File: config.mk
export PLATFORM = asap7
export DESIGN_NAME = ibex_dummy_reseed_ctrl
export DESIGN_NICKNAME = d
export VERILOG_FILES = /design/src/rtl/ibex_dummy_reseed_ctrl.sv
export SDC_FILE = /design/constraint.sdc
export NUM_CORES = 1
export LEC_CHECK = 0
export ABC_CLOCK_PERIOD_IN_PS = 780
export BUFFER_PORTS_ARGS = -buffer_cell BUFx4_ASAP7_75t_R
export CAP_MARGIN = 25
export CORE_AREA = 1.2 1.2 8.9 14.7
export CORNER = TC
export DETAILED_ROUTE_END_ITERATION = 7
export DIE_AREA = 0 0 10.1 15.9
export GPL_TIMING_DRIVEN = 0
export PLACE_DENSITY_LB_ADDON = 0.15
export SLEW_MARGIN = 20
export SYNTH_ARGS = -nofsm -noshare
export SYNTH_HDL_FRONTEND = slang
export SYNTH_SLANG_ARGS = --single-unit
File: constraint.sdc
# times in ps, capacitances in fF
create_clock -name clk_i -period 780 [get_ports clk_i]
set_input_delay 39 -clock clk_i [delete_from_list [all_inputs] [get_ports clk_i]]
set_output_delay 39 -clock clk_i [all_outputs]
set_load 2 [all_outputs]
File: src/rtl/ibex_dummy_reseed_ctrl.sv
// ibex_dummy_reseed_ctrl
//
// Purpose: decides when the dummy-instruction LFSR gets a new seed. It counts
// accepted dummy instructions and, once a programmable interval is reached,
// requests a fresh entropy word. It forwards that word (or a CSR-written seed)
// to the LFSR as a registered one-cycle seed strobe.
//
// Ports:
//   clk_i              sole clock, rising edge
//   rst_i              synchronous active-high reset
//   dummy_instr_en_i   dummy instruction insertion enabled
//   dummy_insert_i     one pulse per accepted dummy instruction
//   reseed_interval_i  accepted dummies between automatic reseeds (0 = off)
//   csr_seed_en_i      CSR seed write strobe
//   csr_seed_i         CSR seed value
//   entropy_req_o      entropy request, held while waiting
//   entropy_ack_i      single-cycle ack, entropy_i valid in the same cycle
//   entropy_i          fresh entropy word
//   seed_en_o          one-cycle LFSR seed strobe
//   seed_o             seed value, holds the last seed between strobes
//   reseed_busy_o      high while an entropy request is outstanding
//   entropy_timeout_o  one-cycle pulse when the entropy wait gives up
module ibex_dummy_reseed_ctrl #(
  parameter int unsigned CntW          = 16,
  parameter int unsigned TimeoutCycles = 255
) (
  input  logic            clk_i,
  input  logic            rst_i,
  input  logic            dummy_instr_en_i,
  input  logic            dummy_insert_i,
  input  logic [CntW-1:0] reseed_interval_i,
  input  logic            csr_seed_en_i,
  input  logic [31:0]     csr_seed_i,
  output logic            entropy_req_o,
  input  logic            entropy_ack_i,
  input  logic [31:0]     entropy_i,
  output logic            seed_en_o,
  output logic [31:0]     seed_o,
  output logic            reseed_busy_o,
  output logic            entropy_timeout_o
);

  // Wide enough to hold TimeoutCycles-1 for any TimeoutCycles >= 1.
  localparam int unsigned WaitW = $clog2(TimeoutCycles + 1);
  localparam logic [WaitW-1:0] WaitLast = WaitW'(TimeoutCycles - 1);

  typedef enum logic [1:0] {
    StIdle = 2'd0,
    StReq  = 2'd1,
    StHold = 2'd2
  } state_e;

  state_e            state_q, state_d;
  logic [CntW-1:0]   cnt_q, cnt_d;
  logic [WaitW-1:0]  wait_q, wait_d;
  logic              seed_en_q, seed_en_d;
  logic [31:0]       seed_q, seed_d;
  logic              timeout_q, timeout_d;

  // One extra bit so the increment and compare can never wrap.
  logic [CntW:0]     cnt_inc;
  logic              auto_on;

  assign cnt_inc = {1'b0, cnt_q} + {{CntW{1'b0}}, 1'b1};
  assign auto_on = dummy_instr_en_i && (reseed_interval_i != '0);

  always_comb begin
    state_d   = state_q;
    cnt_d     = cnt_q;
    wait_d    = wait_q;
    seed_en_d = 1'b0;
    seed_d    = seed_q;
    timeout_d = 1'b0;

    unique case (state_q)
      StIdle: begin
        wait_d = '0;
        if (auto_on && dummy_insert_i) begin
          // >= so that lowering the interval below the current count
          // triggers on the very next insert.
          if (cnt_inc >= {1'b0, reseed_interval_i}) begin
            state_d = StReq;
            cnt_d   = '0;
          end else begin
            cnt_d = cnt_inc[CntW-1:0];
          end
        end
      end
      StReq: begin
        if (entropy_ack_i) begin
          seed_en_d = 1'b1;
          seed_d    = entropy_i;
          state_d   = StHold;
          wait_d    = '0;
        end else if (!dummy_instr_en_i) begin
          state_d = StIdle;
          wait_d  = '0;
        end else if (wait_q == WaitLast) begin
          timeout_d = 1'b1;
          state_d   = StIdle;
          wait_d    = '0;
        end else begin
          wait_d = wait_q + 1'b1;
        end
      end
      StHold: begin
        // Guarantees the request line is low for at least one cycle.
        state_d = StIdle;
      end
      default: begin
        state_d = StIdle;
      end
    endcase

    // A CSR seed write overrides everything: it wins over a same-cycle ack,
    // aborts an outstanding request and restarts the interval count.
    if (csr_seed_en_i) begin
      seed_en_d = 1'b1;
      seed_d    = csr_seed_i;
      cnt_d     = '0;
      wait_d    = '0;
      timeout_d = 1'b0;
      state_d   = (state_q == StReq) ? StHold : StIdle;
    end
  end

  always_ff @(posedge clk_i) begin
    if (rst_i) begin
      state_q   <= StIdle;
      cnt_q     <= '0;
      wait_q    <= '0;
      seed_en_q <= 1'b0;
      seed_q    <= '0;
      timeout_q <= 1'b0;
    end else begin
      state_q   <= state_d;
      cnt_q     <= cnt_d;
      wait_q    <= wait_d;
      seed_en_q <= seed_en_d;
      seed_q    <= seed_d;
      timeout_q <= timeout_d;
    end
  end

  assign entropy_req_o     = (state_q == StReq);
  assign reseed_busy_o     = (state_q == StReq);
  assign seed_en_o         = seed_en_q;
  assign seed_o            = seed_q;
  assign entropy_timeout_o = timeout_q;

endmodule
**After elaboration in Yosys (flattened, before gate mapping)**

Index checks and enable logic that the tools add are counted.

- Register bits: 60
- Latch bits: 0
- RAM bits: 0
- ROM bits: 0
- Input bits: 86
- Logic and storage cells: 48
- Memories: 0

- Add/sub/neg operators: 2
- Multiply operators: 0
- Divide/modulo/power cells: 0
- Magnitude comparators: 1
- Eq/ne operators: 5
- Shift-type cells: 0
- Mux-type cells: 20
- Bitwise logic cells: 2
- Reduce and logical (&&, ||, !) cells: 12

Operator list:

| operator | count |
|---|---|
| 2-to-1 mux 32 bit | 3 |
| 2-to-1 mux 8 bit | 3 |
| adder 16 x 1 -> 17 bit (second input constant) | 1 |
| >= comparator 17 x 16 -> 1 bit | 1 |
| 2-to-1 mux 16 bit | 1 |
| case mux 8 bit (2 select lines) | 1 |
| nonzero test 16 bit | 1 |
| 2-to-1 mux 2 bit | 7 |
| adder 8 x 1 -> 8 bit (second input constant) | 1 |
| equality test 8 bit (second input constant) | 1 |
| != test 3 bit (second input constant) | 2 |
| nonzero test 2 bit | 3 |
| != test 5 x 3 -> 1 bit (second input constant) | 1 |
| OR reduction 5 bit | 1 |
| 2-to-1 mux 1 bit | 4 |
| case mux 2 bit (2 select lines) | 1 |
| AND reduction 2 bit | 2 |
| AND reduction 3 bit | 1 |
| equality test 2 x 1 -> 1 bit (second input constant) | 1 |
| logical AND 1 bit | 2 |
| logical NOT 2 bit | 1 |
| NOT 1 bit | 2 |
| OR reduction 2 bit | 1 |

**Depth between registers and ports, before layout**

Gate-level depths: netlist of the first run.

- Word-level depth: 6
- Mapped depth: 13
- Depth with buffers taken out: 9

**Worst setup path before layout of the first run**

OpenSTA, ideal clock, no wires.

- Kind: register to register
- Start: register cnt_q[4]
- End: register cnt_q[14]
- Arrival: 443.1 ps
- Data required time: 774.2 ps
- Slack: 331.1 ps
- Stages on the path, launching flop included: 13
- Buffers on the path: 3
- Period minus slack after synthesis: 448.9 ps
- Cells stage by stage: DFFHQNx1 -> OR5x1 -> BUFx6f -> OR4x1 -> BUFx6f -> XNOR2x1 -> OA22x2 -> AO32x1 -> AO211x2 -> OA211x2 -> BUFx6f -> OA211x2 -> AO21x2

- Cells in the longest elaborated chain, start to end: 3

Ends and longest elaborated chain:

| item | RTL line | source |
|---|---|---|
| start: declaration | 54 | `logic [CntW-1:0] cnt_q, cnt_d;` |
| start signal: assignment | 137 | `cnt_q <= cnt_d;` |
| adder 16 x 1 -> 17 bit (*) | 64 | `assign cnt_inc = {1'b0, cnt_q} + {{CntW{1'b0}}, 1'b1};` |
| >= comparator 17 x 16 -> 1 bit | 81 | `if (cnt_inc >= {1'b0, reseed_interval_i}) begin` |
| 2-to-1 mux 16 bit (*) | 81 |  |

Every way passes the cells marked *; elsewhere a longest branch is shown, timed or not.
A chain may end at the register's enable or synchronous reset.

**Worst setup path after layout of the first run**

Ends and elaborated chain as after synthesis.

==> flow_summary.json, run 1 <==
{
  "top_level_ports": 122,
  "nets": 687,
  "r2r-start": "cnt_q[4]$_SDFFE_PP0P_",
  "hp-class": "input pin to flop",
  "finalSetupViolCount": 0,
  "h-tree-depth": 3,
  "drc": 0,
  "cts.sink_count": 60,
  "cts_root_buf": "BUFx4",
  "first_iter_violations": 73,
  "placement_rows": 49,
  "max_cap_violations": 0,
  "synth-warning-count": 1,
  "max_slew_headroom_pct": 78.1,
  "startpoint_type": "flop",
  "synth-seq-area-share_pct": 30.5,
  "irDropWorstVdd_mv": 1.10,
  "worst_slew_pin_tran_ps": 70.0,
  "start_point_of_the_worst_min_delay_path": "rst_i",
  "post_cts_hold_buffer_count": 1,
  "ys_seq_elements": 60,
  "drt.antenna.violating_nets": 0,
  "insertion_delay_ps": 61,
  "start_util_pct": 57.0,
  "drive_gt1_share_pct": 45.7,
  "vias_in_the_first_global_route": 4753,
  "final_util_pct": 74.1,
  "num_antenna_cells": 0,
  "most_frequent_cell_after_synthesis": "INVx1",
  "syn-num-nets": 556,
  "cell_internal_pwr_uw": 170,
  "core_um2": 101,
  "die-height_um": 15.9,
  "timing.reg2reg.worst_path_depth": 12,
  "synthTopCellsByCount": "INVx1, DFFHQNx1, OA211x2, NAND2x1, AOI211x1",
  "fin_tns_setup_ps": 0,
  "grt_use_total_pct": 10.2,
  "hold_viol_final": 0,
  "number_of_buffers_created_by_cts": 9,
  "vias": 4519,
  "post-route-worst-setup-slack_ps": 298,
  "final.period_utilization_pct": 61.8,
  "synth_top_area_cell": "DFFHQNx1",
  "place.gp.congestion": 0.573,
  "power_frac_clock_pct": 37.4,
  "timing.fmax_ghz": 2.07,
  "largest_cells_by_area_after_synthesis": "DFFHQNx1, AOI211x1, OA211x2",
  "critPathArrivalTime_ps": 539,
  "tritoncts": "built",
  "place.detailed.instances": 687,
  "ctsLongestPathBuffers": 2,
  "largest_net_degree_at_the_start_of_global_routing": 11,
  "power_leakage_uw": 0.0676,
  "synthDistinctLibCells": 36,
  "layoutNonFillerInstCount": 704,
  "design_area_um2": 74.6,
  "p_per_area_mw_per_mm2": 3040,
  "post_dp_cell_area_um2": 72.4,
  "synthesis.instances": 470,
  "detailedPlacementHpwl_mm": 1.09,
  "power.net_switching_uw": 56.3,
  "setup_repair_bufs_after_cts": 0,
  "ys_async_sr_fraction_pct": 0,
  "setup.reg_to_reg.worst_slack_ps": 298,
  "worst_setup_path_end_kind": "flop",
  "rsz0062_at_grt": "no",
  "route.final.wire_length_mm": 1.32,
  "area_delta_synth_final_pct": 30.0,
  "cts_resized": 0,
  "firstDrtPassIters": 4,
  "syn_area_per_cell_um2": 0.122,
  "place_worst_setup_slack_ps": 307,
  "die-width_um": 10.1,
  "worstPathRequired_ps": 837,
  "ys.flop_type": "DFFHQNx1",
  "global_route.overflow_total": 0,
  "vias_per_cell": 6.42,
  "finalCriticalPeriod_ps": 482,
  "worstHoldEndpoint": "seed_o[0]$_SDFFE_PP0P_",
  "power.combinational.fraction_pct": 19.8,
  "timing_worst_setup_path_type": "flop to flop",
  "worst_r2r_endpoint": "cnt_q[14]$_SDFFE_PP0P_",
  "path_clk_slew_ps": 20,
  "seq_power_share_pct": 42.9,
  "wire_length_of_the_first_global_routing_pass_mm": 2.10,
  "slew_viol_final": 0,
  "whs_path_depth": 3,
  "synth_top_area_share_pct": 30.5,
  "skew_ps": 3.48,
  "timing.critical_path.fanout_max": 10,
  "switching_fraction_pct": 24.9,
  "drt-wirelength-per-cell_um": 1.88,
  "run_status": "finished, final reports clean",
  "dieArea_um2": 161,
  "post_synth_instance_area_um2": 57.4,
  "port_buffers": 119
}
-- area by class of cell --
cell class | count | area (um^2)
Sequential cell | 60 | 17.5
Clock inverter | 1 | 0.0729
Multi-Input combinational cell | 290 | 33.2
Timing Repair Buffer | 120 | 12.2
Clock buffer | 15 | 2.07
Buffer | 36 | 3.02
Fill cell | 541 | 26.1
Tap cell | 98 | 2.86
Inverter | 84 | 3.67
-- cell usage in the layout, fill, tap and decap left out, types with 5 or more instances in the layout --
master    synthesis  final
DFFHQNx1         60     60
OR3x1            14     14
XNOR2x2           5      5
AND2x2           13     13
BUFx4             0    128
OAI22x1           6      6
AND3x1           18     18
NOR2x1           25     25
OA211x2          46     46
XOR2x2            7      7
OR2x2             9      9
AO21x1           11     11
INVx1            84     84
AOI211x1         32     32
OR4x1            11     11
OA21x2           16     16
NAND2x1          38     38
BUFx6f            5      5
OR5x1             5      5
BUFx2            29     31
-- power groups by stage --
stage | logic (uW) | registers (uW) | clock network, uW
after global placement | 44.3 | 101 | 0
after global routing | 46.8 | 97.3 | 87.6
after CTS | 45.0 | 97.2 | 84.9
final | 44.7 | 97.1 | 84.6
after detailed placement | 44.8 | 101 | 0
after floorplan | 22.9 | 100 | 0
-- metal layers --
metal / up-vias / global-route usage (%) / routed length (um)
M7: - / 0 / 0
M1: 1874 / - / -
M5: 0 / 3.85 / 73
M2: 2358 / 16.4 / 397
M4: 62 / 5.26 / 129
M3: 225 / 23.7 / 722
M6: 0 / 0 / 0
-- metrics by stage --
step | hold WS, ps | power, uW
floorplan | 55.3 | 123
global placement | 57.5 | 145
detailed placement | 57.2 | 145
CTS | 14.8 | 227
global route | 14.4 | 232
finish | 16.0 | 226
-- registers in the layout, summed over array words and instances, names as in the netlist --
name / count
cnt_q: 16
entropy_timeout_o: 1
seed_en_o: 1
seed_o: 32
state_q: 2
wait_q: 8
-- cells by family after synthesis --
| group | after synthesis | share of synthesized area, % |
|---|---|---|
| simple gates | 143 | 23.2 |
| buf+inv | 120 | 11.7 |
| compound gates | 132 | 30.5 |
| xor+xnor | 13 | 3.66 |
| flops | 60 | 30.5 |
| fa+ha+maj | 2 | 0.457 |
-- worst max-delay path, cell delays in order (launching register included) --
cell,delay [ps]
DFFHQNx1,76
OR5x1,57
BUFx6f,25
OR4x1,43
BUFx6f,24
XNOR2x1,29
OA22x2,33
AO32x1,33
AO211x2,23
OA211x2,41
BUFx6f,26
OA211x2,38
AO21x2,26
-- worst max-delay path by stage --
stage	from	cells after the start	end
floorplan	cnt_q[4]$_SDFFE_PP0P_	12	cnt_q[14]$_SDFFE_PP0P_
CTS	cnt_q[4]$_SDFFE_PP0P_	12	cnt_q[14]$_SDFFE_PP0P_
global placement	cnt_q[4]$_SDFFE_PP0P_	12	cnt_q[1]$_SDFFE_PP0P_
detailed placement	cnt_q[4]$_SDFFE_PP0P_	12	cnt_q[14]$_SDFFE_PP0P_
global route	cnt_q[4]$_SDFFE_PP0P_	12	cnt_q[14]$_SDFFE_PP0P_
finish	cnt_q[4]$_SDFFE_PP0P_	12	cnt_q[14]$_SDFFE_PP0P_
Power figures use the tool's default switching activity.
==> run 2: changes to the inputs <==
- ABC_CLOCK_PERIOD_IN_PS: 780 -> 420
- CORE_AREA: 1.2 1.2 8.9 14.7 -> 1.2 1.2 9.5 15.9
- DIE_AREA: 0 0 10.1 15.9 -> 0 0 10.7 17.1
- clock period: 780 -> 420 ps (I/O delays scaled with it)
==> run 2 against run 1 <==
Cell area increased by 3.7%. Critical endpoint unchanged. Wire length increased by 2.2%. Die area increased by 14%. The run now ends with negative setup slack unresolved. Highest routed layer unchanged. Combinational power increased by 88%.
==> flow_summary.json, run 2 (synthesized netlist as in run 1, its figures left out) <==
{
  "cp_cell_instances": "BUFx6f -> OR4x1 -> BUFx2 -> OR3x1 -> XNOR2x2 -> OR2x2 -> AO32x1 -> AO211x2 -> OA211x2 -> BUFx6f -> OA211x2 -> AO21x2",
  "drt-wirelength-per-cell_um": 1.83,
  "detailedPlacementHpwl_mm": 1.09,
  "placement_rows": 53,
  "m2_wirelength_um": 431,
  "worst_setup_path_end_kind": "flop",
  "start_util_pct": 48.9,
  "route.final.wire_length_mm": 1.35,
  "timing.reg2reg.worst_path_depth": 12,
  "drive_gt1_share_pct": 48.6,
  "timing.critical_path.depth": 12,
  "critPathBufInv": 3,
  "critical-path-max-stage-delay_ps": 54,
  "grt_use_total_pct": 9.09,
  "skew_ps": 3.50,
  "wire_length_of_the_first_global_routing_pass_mm": 2.18,
  "place.gp.congestion": 0.588,
  "timing_worst_setup_path_type": "flop to flop",
  "cts.sink_count": 60,
  "final.period_utilization_pct": 105,
  "p_per_area_mw_per_mm2": 5440,
  "core_um2": 117,
  "slew_viol_final": 0,
  "number_of_buffers_created_by_cts": 9,
  "place.detailed.instances": 695,
  "timing.critical_path.fanout_max": 9,
  "vias_per_cell": 6.38,
  "h-tree-depth": 3,
  "layoutNonFillerInstCount": 736,
  "drc": 0,
  "port_buffers": 119,
  "drt.antenna.violating_nets": 0,
  "ctsLongestPathBuffers": 2,
  "vias_in_the_first_global_route": 4761,
  "mostFrequentLayoutCells": "BUFx4, INVx1, DFFHQNx1, OA211x2, NAND2x1",
  "vias": 4697,
  "max_cap_violations": 0,
  "power_leakage_uw": 0.0728,
  "whs_path_depth": 3,
  "hp-class": "input pin to flop",
  "rsz0062_at_grt": "yes",
  "critPathArrivalTime_ps": 497,
  "startpoint_type": "flop",
  "cts_root_buf": "BUFx4",
  "failed_checks": "negative setup slack",
  "worstPathRequired_ps": 476,
  "area_delta_synth_final_pct": 34.8,
  "top_level_ports": 122,
  "firstDrtPassIters": 4,
  "dieArea_um2": 183,
  "first_iter_violations": 56,
  "finalSetupViolCount": 15,
  "irDropWorstVdd_mv": 1.85,
  "nets": 711,
  "run_status": "complete, but fails checks",
  "finalCriticalPeriod_ps": 440,
  "timing.critical_path.max_delay_family": "compound AO/OA/AOI/OAI gates",
  "routed_wl_m3_um": 713,
  "num_antenna_cells": 0,
  "timing.fmax_ghz": 2.27,
  "tritoncts": "built",
  "insertion_delay_ps": 61,
  "global_route.overflow_total": 0,
  "m4_length_um": 139,
  "report.power.total_uw": 420,
  "largest_net_degree_at_the_start_of_global_routing": 11,
  "slowest_stage": "DFFHQNx1",
  "layout_commonest_cell": "BUFx4",
  "post-route-worst-setup-slack_ps": -20.3,
  "die-width_um": 10.7,
  "largest_register_ff_count": 32,
  "path_clk_slew_ps": 20,
  "die-height_um": 17.1,
  "max_slew_headroom_pct": 77.2,
  "worst_slew_pin_tran_ps": 73.1,
  "hold_viol_final": 0
}
## run 2: cell count changes in the layout (fill, tap and decap cells not counted), sizes merged
cell,change
BUF,+24
## run 2: metal layers
metal  vias to the layer above  share of wire (%)  GRT usage, %
M7                           -                  0             0
M6                           0                  0             0
M5                           0                4.8          3.62
M4                          62                 10          4.87
M3                         252                 53          19.7
M2                        2463                 32          15.8
M1                        1920                  -             -
## run 2: worst paths after layout
path | startpoint | endpoint | slack, ps
setup / recovery | cnt_q[1]$_SDFFE_PP0P_ | cnt_q[14]$_SDFFE_PP0P_ | -20
hold / removal | dummy_instr_en_i | entropy_timeout_o$_SDFF_PP0_ | 6
setup reg to reg | cnt_q[1]$_SDFFE_PP0P_ | cnt_q[14]$_SDFFE_PP0P_ | -20
hold reg to reg | cnt_q[11]$_SDFFE_PP0P_ | cnt_q[11]$_SDFFE_PP0P_ | 57
## run 2: where the power goes
group          switching, uW  internal, uW
combinational           36.5          47.4
sequential              4.49           176
clock                   62.5          93.7
total                    104           317
## run 2: per-stage QoR
step | area (um^2) | hold slack, ps | setup TNS, ps | util (%) | setup slack, ps
after floorplan | 57.4 | 40.1 | -205 | - | -24.2
after global placement | 72.6 | 47.2 | -552 | 61.8 | -43.0
after detailed placement | 72.6 | 48.1 | -613 | 61.8 | -46.7
after CTS | 76.4 | 4.51 | -363 | 65.0 | -33.0
after global routing | 77.4 | 2.71 | -331 | 65.9 | -28.0
final | 77.4 | 6.41 | -203 | 65.9 | -20.3
## run 2: area by class of cell
class | instances | area [um^2]
well taps | 106 | 3.09
flip-flops and latches | 60 | 17.5
inverters | 84 | 3.67
fillers | 675 | 40.1
multi-input cells | 290 | 33.6
clock inverters | 1 | 0.0729
repair buffers | 147 | 14.7
plain buffers | 33 | 2.70
clock buffers | 15 | 2.07
## run 2: what timing repair did
| item | 4_1_cts | 5_1_grt |
|---|---|---|
| gates cloned | 1 | 0 |
| resized for setup | 7 | 3 |
| setup buffers | 11 | 13 |
| pin swaps | 8 | 3 |
| setup endpoints to repair | 17 | 17 |
| hold buffers | 3 | 0 |
| hold endpoints to repair | 3 | 0 |
## run 2: worst register-to-register path, delay by kind of cell, from the launching register on
kind / cells / stage delay, ps
flops: 1 / 54
xor+xnor: 1 / 35
compound gates: 5 / 160
simple gates: 3 / 105
buf+inv: 3 / 82
==> run 3: changes to the inputs <==
- PLACE_DENSITY_LB_ADDON: 0.15 -> 0.12
==> run 3 against run 2 <==
The flow still finishes with violations (negative setup slack). Critical path depth did not move. Hold slack worse by 2.1 ps. Count of clock-buffer cells in the layout unchanged. Via count is 1.1% lower. Global-route usage rose by 0.16 points. Largest power group unchanged. Combinational power decreased by 0.5%. Cell count rose by 0.68%. Non-clock buffer count rose by 5. Core utilization rose by 0.24 points. Total power fell by 0.99%. Clock power down 3%.
==> flow_summary.json, run 3 (synthesized netlist as in run 1, its figures left out) <==
{
  "timing.critical_path.fanout_max": 6,
  "dieArea_um2": 183,
  "finalCriticalPeriod_ps": 440,
  "placement_rows": 53,
  "vias": 4647,
  "cts.sink_count": 60,
  "failed_checks": "negative setup slack",
  "grt-busiest-layer": "M3",
  "switching_fraction_pct": 24.8,
  "critPathArrivalTime_ps": 497,
  "wire_length_of_the_first_global_routing_pass_mm": 2.20,
  "cell_internal_pwr_uw": 313,
  "report.power.total_uw": 416,
  "h-tree-depth": 3,
  "detailedPlacementHpwl_mm": 1.08,
  "slew_viol_final": 0,
  "mostFrequentLayoutCells": "BUFx4, INVx1, DFFHQNx1, OA211x2, NAND2x1",
  "insertion_delay_ps": 61,
  "number_of_buffers_created_by_cts": 9,
  "place.gp.congestion": 0.602,
  "area_delta_synth_final_pct": 35.3,
  "grt_util_m4_pct": 4.51,
  "firstDrtPassIters": 4,
  "worst_r2r_endpoint": "cnt_q[14]$_SDFFE_PP0P_",
  "global_route.overflow_total": 0,
  "setup.reg_to_reg.worst_slack_ps": -20,
  "largest_net_degree_at_the_start_of_global_routing": 11,
  "num_antenna_cells": 0,
  "rsz0062_at_grt": "yes",
  "finalSetupViolCount": 12,
  "vias_per_cell": 6.27,
  "power.net_switching_uw": 103,
  "timing_worst_setup_path_type": "flop to flop",
  "max_cap_violations": 0,
  "design_area_um2": 77.6,
  "ctsLongestPathBuffers": 2,
  "multi_input_gate_area_um2": 33.4,
  "hold_viol_final": 0,
  "max_slew_headroom_pct": 76.5,
  "power_leakage_uw": 0.0736,
  "drt.antenna.violating_nets": 0,
  "p_per_area_mw_per_mm2": 5360,
  "route.final.wire_length_mm": 1.36,
  "m2_usage_pct": 15.6,
  "skew_ps": 3.82,
  "power_frac_clock_pct": 36.6,
  "post-route-worst-setup-slack_ps": -20.2,
  "r2r-start": "cnt_q[0]$_SDFFE_PP0P_",
  "grt_use_total_pct": 9.24,
  "nets": 716,
  "fillCellCount": 683,
  "startpoint_type": "flop",
  "crit_end": "cnt_q[14]$_SDFFE_PP0P_",
  "post_dp_cell_area_um2": 72.6,
  "timing.reg2reg.worst_path_depth": 12,
  "die-height_um": 17.1,
  "timing.fmax_ghz": 2.27,
  "worstPathRequired_ps": 477,
  "layout_commonest_cell": "BUFx4",
  "fin_tns_setup_ps": -144,
  "first_iter_violations": 95,
  "startpoint": "cnt_q[0]$_SDFFE_PP0P_",
  "tritoncts": "built",
  "seq_power_share_pct": 43.3,
  "port_buffers": 119,
  "die-width_um": 10.7,
  "run_status": "complete, but fails checks",
  "drive_gt1_share_pct": 48.8,
  "vias_in_the_first_global_route": 4844,
  "drc": 0,
  "top_level_ports": 122,
  "drt-wirelength-per-cell_um": 1.84,
  "hp-class": "input pin to flop",
  "gr_layer_usage_m3_pct": 20.5,
  "power.combinational.fraction_pct": 20.1,
  "final.period_utilization_pct": 105,
  "irDropWorstVdd_mv": 2.59,
  "cts_root_buf": "BUFx4",
  "core_um2": 117,
  "path_clk_slew_ps": 20,
  "largest_register_ff_count": 32,
  "ff_latch_area_um2": 17.5,
  "start_util_pct": 48.9,
  "worst_slew_pin_tran_ps": 75.1,
  "worst_setup_path_end_kind": "flop"
}
==> run 3: changes by cell type in the layout (fill, tap and decap cells not counted), sizes merged <==
cell	before	now
BUF	195	200
==> run 3: worst min path at each step <==
stage,from,endpoint,slack (ps),cells past startpoint
finish,dummy_instr_en_i,entropy_timeout_o$_SDFF_PP0_,4,3
global route,dummy_instr_en_i,entropy_timeout_o$_SDFF_PP0_,0.9,3
CTS,dummy_instr_en_i,entropy_timeout_o$_SDFF_PP0_,3,3
detailed placement,rst_i,seed_o[0]$_SDFFE_PP0P_,48,2
global placement,rst_i,seed_o[1]$_SDFFE_PP0P_,48,2
floorplan,entropy_ack_i,state_q[1]$_SDFFE_PP0P_,40,1
==> run 3: metrics by stage <==
| step | cells | setup slack (ps) | utilization, % | hold slack (ps) |
|---|---|---|---|---|
| after floorplan | 470 | -24.2 | - | 40.1 |
| after global placement | 695 | -42.8 | 61.8 | 48.1 |
| after detailed placement | 695 | -43.1 | 61.8 | 48.5 |
| after CTS | 729 | -30.4 | 65.3 | 3.19 |
| after global routing | 741 | -25.6 | 66.1 | 0.873 |
| final | 741 | -20.2 | 66.1 | 4.32 |
==> run 3: repair_timing <==
item | 4_1_cts | 5_1_grt
cloned | 1 | 1
gates resized for setup | 8 | 4
setup endpoints to repair | 17 | 17
endpoints found under the hold margin | 4 | 0
pin swaps | 10 | 10
setup buffers | 14 | 15
hold buffers | 3 | 0
==> run 3: layout make-up <==
class / instances / share of cell area [%]
repair buffers: 153 / 19.5
well taps: 106 / 3.98
clock buffers: 15 / 2.61
clock inverters: 1 / 0.0939
plain buffers: 32 / 3.40
flip-flops and latches: 60 / 22.6
multi-input cells: 290 / 43.1
inverters: 84 / 4.73
==> run 3: power by group through the flow <==
| stage | Combinational (uW) | Clock [uW] | Sequential, uW |
|---|---|---|---|
| 2_1_floorplan | 42.5 | 0 | 186 |
| 3_3_place_gp | 82.5 | 0 | 187 |
| 3_5_place_dp | 83.0 | 0 | 187 |
| 4_1_cts | 83.7 | 155 | 180 |
| 5_1_grt | 87.6 | 161 | 181 |
| 6_report | 83.6 | 152 | 180 |
==> run 3: routing by layer <==
metal | vias up | wire (um) | part of all wire, %
M4 | 74 | 132 | 9.7
M1 | 1931 | - | -
M7 | - | 0 | 0
M5 | 0 | 77 | 5.6
M3 | 235 | 737 | 54
M6 | 0 | 0 | 0
M2 | 2407 | 414 | 30
==> run 3: worst max-delay path: stages, from the launching register on <==
cell and delay, ps:
DFFHQNx1 54, BUFx6f 23, OR5x1 50, OR4x1 43, BUFx6f 24, OA31x2 25, AO211x2 25, AO21x1 26
OR4x1 38, OA211x2 42, BUFx6f 24, OA211x2 35, AO21x2 26
